[src/rtl/pc_unit_ras.sv]
// Fetch-stage program counter with hold/+4/absolute/relative updates and
// call/return support through a circular return-address stack.
module pc_unit_ras #(
  parameter int unsigned    W        = 64,
  parameter int unsigned    DEPTH    = 8,
  parameter logic [W-1:0]   RESET_PC = '0
) (
  input  logic         clock,
  input  logic         reset,
  input  logic [2:0]   PS,
  input  logic [W-1:0] in,
  input  logic         stall,
  output logic [W-1:0] PC,
  output logic [W-1:0] PC4,
  output logic         ras_empty,
  output logic         ras_full,
  output logic         ras_overflow,
  output logic         ras_underflow
);

  localparam int unsigned PW = (DEPTH > 1) ? $clog2(DEPTH) : 1;
  localparam int unsigned CW = $clog2(DEPTH + 1);
  localparam logic [CW-1:0] FULL_CNT = CW'(DEPTH);

  logic [W-1:0]  pc_q;
  logic [W-1:0]  stack [DEPTH];
  logic [PW-1:0] ptr;
  logic [PW-1:0] ptr_inc;
  logic [CW-1:0] count;
  logic          ovf_q;
  logic          unf_q;

  logic [W-1:0]  off;
  logic [W-1:0]  rel;
  logic [W-1:0]  pc_next;
  logic          do_push;
  logic          do_pop;
  logic          set_unf;

  assign PC            = pc_q;
  assign PC4           = pc_q + W'(4);
  assign off           = {in[W-3:0], 2'b00};
  assign rel           = PC4 + off;
  assign ptr_inc       = ptr + PW'(1);
  assign ras_empty     = (count == '0);
  assign ras_full      = (count == FULL_CNT);
  assign ras_overflow  = ovf_q;
  assign ras_underflow = unf_q;

  always_comb begin
    pc_next = pc_q;
    do_push = 1'b0;
    do_pop  = 1'b0;
    set_unf = 1'b0;
    case (PS)
      3'b000: pc_next = pc_q;
      3'b001, 3'b111: pc_next = PC4;
      3'b010: pc_next = in;
      3'b011: pc_next = rel;
      3'b100: begin
        do_push = 1'b1;
        pc_next = in;
      end
      3'b101: begin
        do_push = 1'b1;
        pc_next = rel;
      end
      3'b110: begin
        // A return with nothing stacked falls through rather than jumping to stale data.
        if (ras_empty) begin
          set_unf = 1'b1;
          pc_next = PC4;
        end else begin
          do_pop  = 1'b1;
          pc_next = stack[ptr];
        end
      end
    endcase
  end

  always_ff @(posedge clock) begin
    if (reset) begin
      pc_q  <= RESET_PC;
      ptr   <= '0;
      count <= '0;
      ovf_q <= 1'b0;
      unf_q <= 1'b0;
    end else if (!stall) begin
      pc_q <= pc_next;
      if (do_push) begin
        ptr <= ptr_inc;
        // When full the write lands on the oldest slot, so depth stays saturated.
        if (ras_full) ovf_q <= 1'b1;
        else          count <= count + CW'(1);
      end
      if (do_pop) begin
        ptr   <= ptr - PW'(1);
        count <= count - CW'(1);
      end
      if (set_unf) unf_q <= 1'b1;
    end
  end

  always_ff @(posedge clock) begin
    if (!reset && !stall && do_push) stack[ptr_inc] <= PC4;
  end

endmodule

[config.mk]
export PLATFORM = asap7
export DESIGN_NAME = pc_unit_ras
export DESIGN_NICKNAME = d
export VERILOG_FILES = /design/src/rtl/pc_unit_ras.sv
export SDC_FILE = /design/constraint.sdc
export NUM_CORES = 1
export LEC_CHECK = 0
export BUFFER_PORTS_ARGS = -buffer_cell BUFx2_ASAP7_75t_R
export CAP_MARGIN = 30
export CORE_ASPECT_RATIO = 0.7
export CORE_MARGIN = 1
export CORE_UTILIZATION = 56
export CORNER = WC
export DETAILED_ROUTE_END_ITERATION = 8
export PLACE_DENSITY = 0.85
export SYNTH_ARGS = -nofsm -noshare
export SYNTH_HDL_FRONTEND = slang
export SYNTH_SLANG_ARGS = --single-unit
[constraint.sdc]
# times in ps, capacitances in fF
create_clock -name clock -period 890 [get_ports clock]
set_input_delay 44.5 -clock clock [delete_from_list [all_inputs] [get_ports clock]]
set_output_delay 44.5 -clock clock [all_outputs]
set_load 1 [all_outputs]
# Word level (Yosys, flattened, before mapping)
# Memories as Yosys holds them, arrays and structs flattened. A register that Yosys moved wholly into a read port is not among the register bits.
# Cells that the tools add are included.
dict set report word_totals {
  ramBits 512
  input_bits 70
  memories 1
  ff_bits 73
  wordCells 55
}
# memory words word_bits read_ports rd_ports_with_merged_regs wr line_no
set memory_table {}
lappend memory_table {stack 8 64 1 1 1 26} ;# logic [W-1:0] stack [DEPTH];
dict set report classes {
  n_mux 16
  n_reduce_logical 16
  n_addsub 6
  bitwise_logic 2
  n_eq_ne 9
}
# cell count
set ops {}
lappend ops {{one-hot mux 64 bit (4 select lines)} 1}
lappend ops {{adder 64 x 3 -> 64 bit, second input constant} 1}
lappend ops {{adder 64 bit} 1}
lappend ops {{2-to-1 mux 64 bit} 1}
lappend ops {{equality test 3 bit, second input constant} 4}
lappend ops {{2-to-1 mux 3 bit} 4}
lappend ops {{2-to-1 mux 4 bit} 3}
lappend ops {{OR reduction 2 bit} 4}
lappend ops {{2-to-1 mux 1 bit} 7}
lappend ops {{equality test 3 x 2 -> 1 bit, second input constant} 2}
lappend ops {{AND reduction 2 bit} 3}
lappend ops {{AND reduction 3 bit} 2}
lappend ops {{adder 4 x 1 -> 4 bit, second input constant} 1}
lappend ops {{equality test 4 bit, second input constant} 1}
lappend ops {{zero test 4 bit} 1}
lappend ops {{subtractor 4 x 1 -> 4 bit, second input constant} 1}
lappend ops {{adder 3 x 1 -> 3 bit, second input constant} 1}
lappend ops {{equality test 3 x 1 -> 1 bit, second input constant} 1}
lappend ops {{zero test 3 bit} 1}
lappend ops {{subtractor 3 x 1 -> 3 bit, second input constant} 1}
lappend ops {{logical AND 1 bit} 2}
lappend ops {{zero test 1 bit} 2}
lappend ops {{inequality test 2 x 1 -> 1 bit, second input constant} 1}
lappend ops {{NOT 1 bit} 2}
lappend ops {{nonzero test 2 bit} 1}

# Logic depth before layout (Yosys ltp)
# Gate-level depths: netlist (run 1).
dict set report logic_depth {
  depth_word 7
  ltp_mapped 20
  ltp_nobuf 15
}

# Least setup slack after synthesis (run 1)
# OpenSTA, ideal clock, no wires.
dict set report synth_path {
  path_kind {register to register}
  from {register pc_q[2], in the netlist PC[2]}
  to {register pc_q[59], in the netlist PC[59]}
  setup_ps 27.3
  n_path_buf 5
  required_time_ps 862.7
  path_stages_with_launch 20
  slack_ps -95.2
  synth_period_minus_slack_ps 985.2
  arrival_time_ps 957.9
  cell_sequence {DFFHQNx1 -> BUFx3 -> OR4x1 -> BUFx6f -> OR3x1 -> BUFx3 -> OR4x1 -> OR4x1 -> OR3x1 -> AND2x2 -> BUFx6f -> XOR2x2 -> AND4x1 -> AND4x1 -> AND3x1 -> AO221x1 -> XOR2x1 -> AO21x1 -> OA211x2 -> BUFx3}
}
dict set report synth_between {
  elab_chain_len 3
}
# element line_no
set synth_lines {}
lappend synth_lines {{from (decl)} 25} ;# logic [W-1:0] pc_q;
lappend synth_lines {{from (signal assigned)} 89} ;# pc_q <= pc_next;
lappend synth_lines {{adder 64 x 3 -> 64 bit} 41} ;# assign PC4 = pc_q + W'(4);
lappend synth_lines {{via PC4[56]} 14} ;# output logic [W-1:0] PC4,
lappend synth_lines {{adder 64 bit} 43} ;# assign rel = PC4 + off;
lappend synth_lines {{one-hot mux 64 bit (4 select lines)} 55} ;# case (PS)
# The timed path passes the listed nets, and every way through them passes these cells.
# A chain may end at the register's enable or synchronous reset.

# Final worst setup path (run 1)
dict set report layout_path {
  from {register pc_q[4], in the netlist PC[4]}
  to {register pc_q[55], in the netlist PC[55]}
}
dict set report layout_between {
  elab_chain_len 3
}
# element line_no
set layout_lines {}
lappend layout_lines {{adder 64 x 3 -> 64 bit (*)} 41}
lappend layout_lines {{adder 64 bit / 2-to-1 mux 64 bit (equally long branches)} {43, 70}}
lappend layout_lines {{one-hot mux 64 bit (4 select lines) (*)} 55}
# Every way passes the cells marked *; elsewhere a longest branch is shown, timed or not.

==> results of run 1 <==
## cells by family after synthesis
family          after synthesis  share of synthesized area
fa+ha+maj                    67                     0.0169
flops                       588                      0.330
compound gates             1304                      0.269
xor+xnor                    164                     0.0507
simple gates               1427                      0.246
buf+inv                     769                     0.0879
## cell type report
class | instances | area, µm² | share of cell area
clock buffer | 53 | 12.7 | 0.0229
clock inverter | 9 | 2.16 | 0.00388
inverter | 367 | 16.2 | 0.0291
multi-input combinational | 2962 | 303 | 0.546
sequential | 588 | 172 | 0.309
tap | 236 | 6.88 | 0.0124
timing repair buffer | 549 | 43.1 | 0.0775
## cell usage in the layout (no fill, tap or decap), drive strengths merged, types with 12 or more instances in the layout
cell	Yosys	final
AO21	606	606
BUF	402	602
DFFHQN	588	588
INV	367	372
AND2	333	333
NAND2	331	331
NOR2	310	310
OA211	307	307
OR3	179	179
OA21	145	145
XNOR2	122	122
AND3	109	109
AO221	92	92
MAJ	67	67
OAI21	54	54
OR2	54	54
OR4	49	49
XOR2	42	42
AOI21	24	24
AND4	24	24
AOI211	18	18
NOR3	15	15
OR5	12	12
## metrics by stage
| step | setup TNS (ps) | power, mW |
|---|---|---|
| 2_1_floorplan | -422 | 1.09 |
| 3_3_place_gp | -33.3 | 1.16 |
| 3_5_place_dp | -82.3 | 1.17 |
| 4_1_cts | -247 | 1.62 |
| 5_1_grt | -1174 | 1.66 |
| 6_report | -799 | 1.63 |
## repair_timing
| item | in CTS | in global routing |
|---|---|---|
| hold buffers | 24 | 0 |
| endpoints found under the setup margin | 27 | 39 |
| resized for setup | 9 | 17 |
| setup buffers | 11 | 13 |
| pin swaps | 37 | 18 |
| endpoints found under the hold margin | 21 | 0 |
## where the power goes
group | switching, mW | internal (mW)
clock network | 0.228 | 0.238
registers | 0.0315 | 0.695
logic | 0.207 | 0.222
total | 0.467 | 1.16
## registers in the layout (all words and copies together), names as in the netlist, named ones only
signal / cells
stack: 512
PC: 64
count: 4
ptr: 3
ras_overflow: 1
ras_underflow: 1
## synth_stat cells (all sizes together) (18+ instances only)
cell      n  share of area
XOR2     42          0.013
AOI211   18         0.0061
AND3    109          0.018
OR4      49         0.0096
AO21    606           0.10
AOI21    24         0.0054
NAND2   331          0.056
OA21    145          0.028
INV     367          0.031
BUF     402          0.057
AND2    333          0.056
AND4     24         0.0047
NOR2    310          0.052
OA211   307          0.069
MAJ      67          0.017
AO221    92          0.026
OR3     179          0.030
XNOR2   122          0.038
DFFHQN  588           0.33
OAI21    54          0.012
OR2      54         0.0091
## worst min path at each step
stage                                 from                endpoint  slack, ps  cells after the start
finish                              in[35]     PC[35]$_SDFFE_PP0P_          5                      4
global route                         reset      PC[9]$_SDFFE_PP0P_          4                      4
CTS                                 in[35]     PC[35]$_SDFFE_PP0P_        0.4                      4
detailed placement  stack[2][10]$_DFFE_PP_  stack[2][10]$_DFFE_PP_         96                      2
global placement    stack[5][14]$_DFFE_PP_  stack[5][14]$_DFFE_PP_         96                      2
floorplan                            reset     PC[42]$_SDFFE_PP0P_         63                      2
## routing by layer
layer  track usage  vias to the layer above  routed length, µm
M7               0                        -                  3
M4          0.0634                      329               3030
M6               0                        3                 32
M2           0.378                    21700               4480
M3           0.268                     4222               5850
M5          0.0242                       21                337
M1               -                    15000                  -
## worst max-delay path, stage by stage (launching register included)
cell and delay (ps):
DFFHQNx1 89, OR5x1 97, BUFx3 42, OR4x1 77, BUFx2 45, NOR2x1 26
AOI21x1 36, BUFx2 41, XNOR2x2 39, OR4x1 70, OR4x1 62, AO21x1 35
AND3x2 39, OA21x2 45, OA21x2 41, XNOR2x1 29, AO221x1 43, OA211x2 54
==> flow_summary_export.csv, run 1 <==
group,metric,value,unit
yosys,synthFlopType,"DFFHQNx1",
floorplan,ioPinCount,202,
grt,grt_first_pass_wirelength,20000,µm
setup_path,arrival,1057,ps
sta,finalMaxSlewViolations,0,
clocking,cts.sinks,588,
setup_path,required,1014,ps
yosys,yosysWarnings,1,
setup_path,crit_end,"PC[55]$_SDFFE_PP0P_",
job,drv_cap,0,
setup_path,crit_fanout,5,
setup_path,crit_path_start,"PC[4]$_SDFFE_PP0P_",
sta,fmaxAchievable,1070,MHz
finish,final_layout_size_suffix_gt1_frac,0.379,
clocking,clk_pin_slew_worst_paths,26,ps
detailed_routing,wl_per_cell,2.88,µm
yosys,syn_nets,4389,
setup_path,r2r_end,"PC[55]$_SDFFE_PP0P_",
finish,nets,4572,
detailed_routing,drcViolationCount,0,
yosys,synthArstFlopShare,0,
placement,portBuffers,201,
clocking,htree_levels,2,
grt,grt_pass1_vias,35100,
outcome,violations,"setup timing",
floorplan,die-height,27.5,µm
outcome,status,"complete, but fails checks",
floorplan,fp.coreArea,924,µm²
yosys,synthesis.area,520,µm²
sta,tightest_slew,281,ps
finish,syn_to_final_growth,6.90,%
sta,maxSlewHeadroom,0.122,
yosys,synthCells,4319,
clocking,insertion_delay,144,ps
sta,hold_viol,0,
sta,fin_ws,-42.4,ps
yosys,ys_types,41,
floorplan,start_util,0.563,
floorplan,die-width,38.4,µm
setup_path,reg2reg_slack,-42,ps
setup_path,worstReg2RegStart,"PC[4]$_SDFFE_PP0P_",
placement,dp_cells,4655,
setup_path,startpoint_type,"flip-flop",
finish,design_area,556,µm²
detailed_routing,first_iter_violations,1442,
clocking,numCtsBuffers,34,
floorplan,dieArea,1060,µm²
detailed_routing,dr.pass1.iters,6,
pwr,peakVddDrop,1.63,mV
clocking,cts_tree,"built",
yosys,seq_area_frac_synth,0.330,
setup_path,path_class,"flip-flop to flip-flop",
floorplan,rows,94,
grt,grt_usage,0.149,
sta,hold-worst-slack,4.97,ps
sta,skew,19.1,ps
pwr,power_density,2930,nW/µm²
clocking,root_buffer,"BUFx8",
hold_path,hold_class,"input port to flip-flop",
finish,finalCoreUtilization,0.602,
setup_path,ff2ff_path_depth,17,
sta,fin_crit,932,ps
placement,place.gp.congestion,0.625,
detailed_routing,antenna_left,0,
finish,stdcell_count,4764,
grt,overflow,0,
pwr,power.leakage,7250,nW
finish,fillers,4362,
detailed_routing,finalWirelength,13700,µm
yosys,ys_seq_elements,588,
sta,setup_viol,37,
sta,rsz0062_at_grt,"yes",
yosys,syn_avg_cell_area,0.120,µm²
setup_path,cp-end-kind,"flip-flop",
grt,grt_max_degree,97,
detailed_routing,viasPerCell,8.67,
sta,fin_crit_sh,1.05,
clocking,clockBufferDepth,3,
finish,diodes,0,
detailed_routing,vias,41300,
placement,placed_cell_area,537,µm²
placement,dp_hpwl,9420,µm
placement,dp_slack,-26.0,ps
Note: power is estimated with default switching activity, not from simulation.
==> inputs of run 2 (changes only) <==
--- a/config.mk
+++ b/config.mk
@@ -12,6 +12,7 @@
 export CORE_UTILIZATION = 56
 export CORNER = WC
 export DETAILED_ROUTE_END_ITERATION = 8
+export GPL_TIMING_DRIVEN = 0
 export PLACE_DENSITY = 0.85
 export SYNTH_ARGS = -nofsm -noshare
 export SYNTH_HDL_FRONTEND = slang
==> run 2 against run 1 <==
  * The flow still finishes with violations (setup timing)
  * Setup slack got worse by 58 ps
  * Die area unchanged
  * Cell area rose by 3.6%
  * Non-clock buffer count up 232
  * Clock power shrank 2%
  * Wire length rose by 29%
  * Fmax is 5.9% lower
  * Cell count up 4.8%
  * Global-route usage increased by 4.1 points
  * Critical endpoint is now PC[60]$_SDFFE_PP0P_
  * Largest cell class unchanged
==> flow_summary_export.csv, run 2 (synthesis results as in run 1) <==
group,metric,value,unit
finish,stdcell_count,4992,
floorplan,fp.coreArea,924,µm²
finish,final_cell_mix,"BUFx2, AO21x1, DFFHQNx1, INVx1, NAND2x1",
floorplan,rows,94,
finish,syn_to_final_growth,10.8,%
floorplan,start_util,0.563,
sta,rsz0062_at_grt,"yes",
finish,final_layout_size_suffix_gt1_frac,0.415,
sta,finalSetupTns,-2091,ps
detailed_routing,wl_per_cell,3.56,µm
pwr,p_int,1.14,mW
clocking,cts.sinks,588,
finish,nets,4801,
setup_path,path_delay_family,"simple AND/OR/NAND/NOR gates",
floorplan,dieArea,1060,µm²
sta,tightest_slew,177,ps
detailed_routing,first_iter_violations,1502,
placement,place.gp.congestion,0.675,
hold_path,hold_class,"input port to flip-flop",
outcome,violations,"setup timing",
placement,portBuffers,188,
grt,grt_usage,0.190,
placement,dp_cells,4743,
pwr,comb_power_share,0.281,
floorplan,die-height,27.5,µm
pwr,swShare,0.303,
finish,largest_reg_flops,512,
finish,diodes,0,
grt,overflow,0,
pwr,peakVddDrop,2.40,mV
detailed_routing,dr.pass1.iters,7,
sta,hold-worst-slack,0.0929,ps
sta,setup_viol,40,
grt,grt_pass1_vias,37200,
clocking,htree_levels,1,
setup_path,startpoint_type,"flip-flop",
pwr,power,1.65,mW
finish,final_common_cell,"BUFx2",
clocking,clk_pin_slew_worst_paths,33,ps
sta,fin_ws,-100,ps
detailed_routing,vias,45300,
setup_path,crit_fanout,4,
sta,hold_viol,0,
clocking,clockBufferDepth,3,
setup_path,crit_chain,"OR4x1, OR5x1, BUFx6f, OR3x1, OR3x2, AO21x2, INVx3, XNOR2x2, AND5x1, AO21x1, OR4x1, BUFx3, AO31x2, AO221x1, XOR2x2, AO221x1, OA211x2",
pwr,power.leakage,7690,nW
sta,fmaxAchievable,1010,MHz
outcome,status,"complete, but fails checks",
finish,fillers,4561,
job,drv_cap,0,
pwr,p_clk_frac,0.278,
finish,regMostFlops,"stack",
clocking,insertion_delay,166,ps
sta,maxSlewHeadroom,0.448,
detailed_routing,finalWirelength,17800,µm
detailed_routing,antenna_left,0,
clocking,numCtsBuffers,31,
clocking,cts_tree,"built",
floorplan,die-width,38.4,µm
pwr,p_sw,0.500,mW
pwr,power_density,2860,nW/µm²
sta,finalMaxSlewViolations,0,
clocking,root_buffer,"BUFx8",
sta,fin_crit,990,ps
setup_path,path_class,"flip-flop to flip-flop",
pwr,p_seq_frac,0.441,
setup_path,arrival,1145,ps
detailed_routing,drcViolationCount,0,
placement,dp_hpwl,13000,µm
setup_path,crit_slowest_cell,"DFFHQNx1",
grt,grt_max_degree,27,
setup_path,cp-end-kind,"flip-flop",
grt,grt_first_pass_wirelength,24100,µm
setup_path,crit_path_max_incr_delay,100,ps
floorplan,ioPinCount,202,
sta,skew,22.0,ps
setup_path,required,1044,ps
sta,fin_crit_sh,1.11,
detailed_routing,viasPerCell,9.07,
setup_path,crit_buf_inv,3,
## run 2: power groups by stage
| stage | Sequential, mW | Combinational (mW) | Clock, mW |
|---|---|---|---|
| after floorplan | 0.745 | 0.342 | 0 |
| after global placement | 0.749 | 0.422 | 0 |
| after detailed placement | 0.749 | 0.426 | 0 |
| after CTS | 0.728 | 0.444 | 0.450 |
| after global routing | 0.730 | 0.473 | 0.470 |
| final | 0.728 | 0.463 | 0.459 |
## run 2: worst paths after layout
path                            slack [ps]               endpoint  depth (start not counted)                   from
worst max-delay path                  -100    PC[60]$_SDFFE_PP0P_                         17    PC[19]$_SDFFE_PP0P_
worst min-delay path                  0.09    PC[23]$_SDFFE_PP0P_                          5                 in[23]
worst max register to register        -100    PC[60]$_SDFFE_PP0P_                         17    PC[19]$_SDFFE_PP0P_
worst min register to register          97  stack[1][8]$_DFFE_PP_                          2  stack[1][8]$_DFFE_PP_
## run 2: per-stage QoR
stage,utilization,setup WS [ps],area [µm²]
global route,0.624,-99.8,576
CTS,0.617,-76.3,570
global placement,0.586,-220,541
floorplan,-,-94.8,521
detailed placement,0.586,-221,541
finish,0.624,-100,576
## run 2: layer usage
| layer | track usage | routed length [µm] | vias to the layer above |
|---|---|---|---|
| M7 | 0.000683 | 9 | - |
| M6 | 0.0131 | 190 | 7 |
| M5 | 0.0399 | 670 | 110 |
| M4 | 0.131 | 4450 | 710 |
| M3 | 0.335 | 7370 | 5732 |
| M2 | 0.430 | 5070 | 23300 |
| M1 | - | - | 15500 |
## run 2: cell type report
cell class	count	area, µm²	share of cell area
multi-input combinational	2962	306	0.531
buffer	382	29.7	0.0516
tap	236	6.88	0.0119
sequential	588	171	0.298
timing repair buffer	399	31.5	0.0546
clock inverter	17	3.59	0.00623
clock buffer	41	11.1	0.0193
inverter	367	16.1	0.0279
## run 2: worst reg2reg max path: cells and delay by family (launching register included)
kind / cells / stage delay, ps
buffers and inverters: 3 / 101
DFF: 1 / 100
xor gates and xnor gates: 2 / 104
AOI/OAI and AO/OA: 6 / 279
and+or+nand+nor: 6 / 396
## run 2: what timing repair did
action	4_1_cts	5_1_grt
pin swaps	97	108
setup buffers	109	63
setup endpoints to repair	47	50
endpoints found under the hold margin	25	2
gates cloned	4	1
resized for setup	100	63
hold buffers	37	2
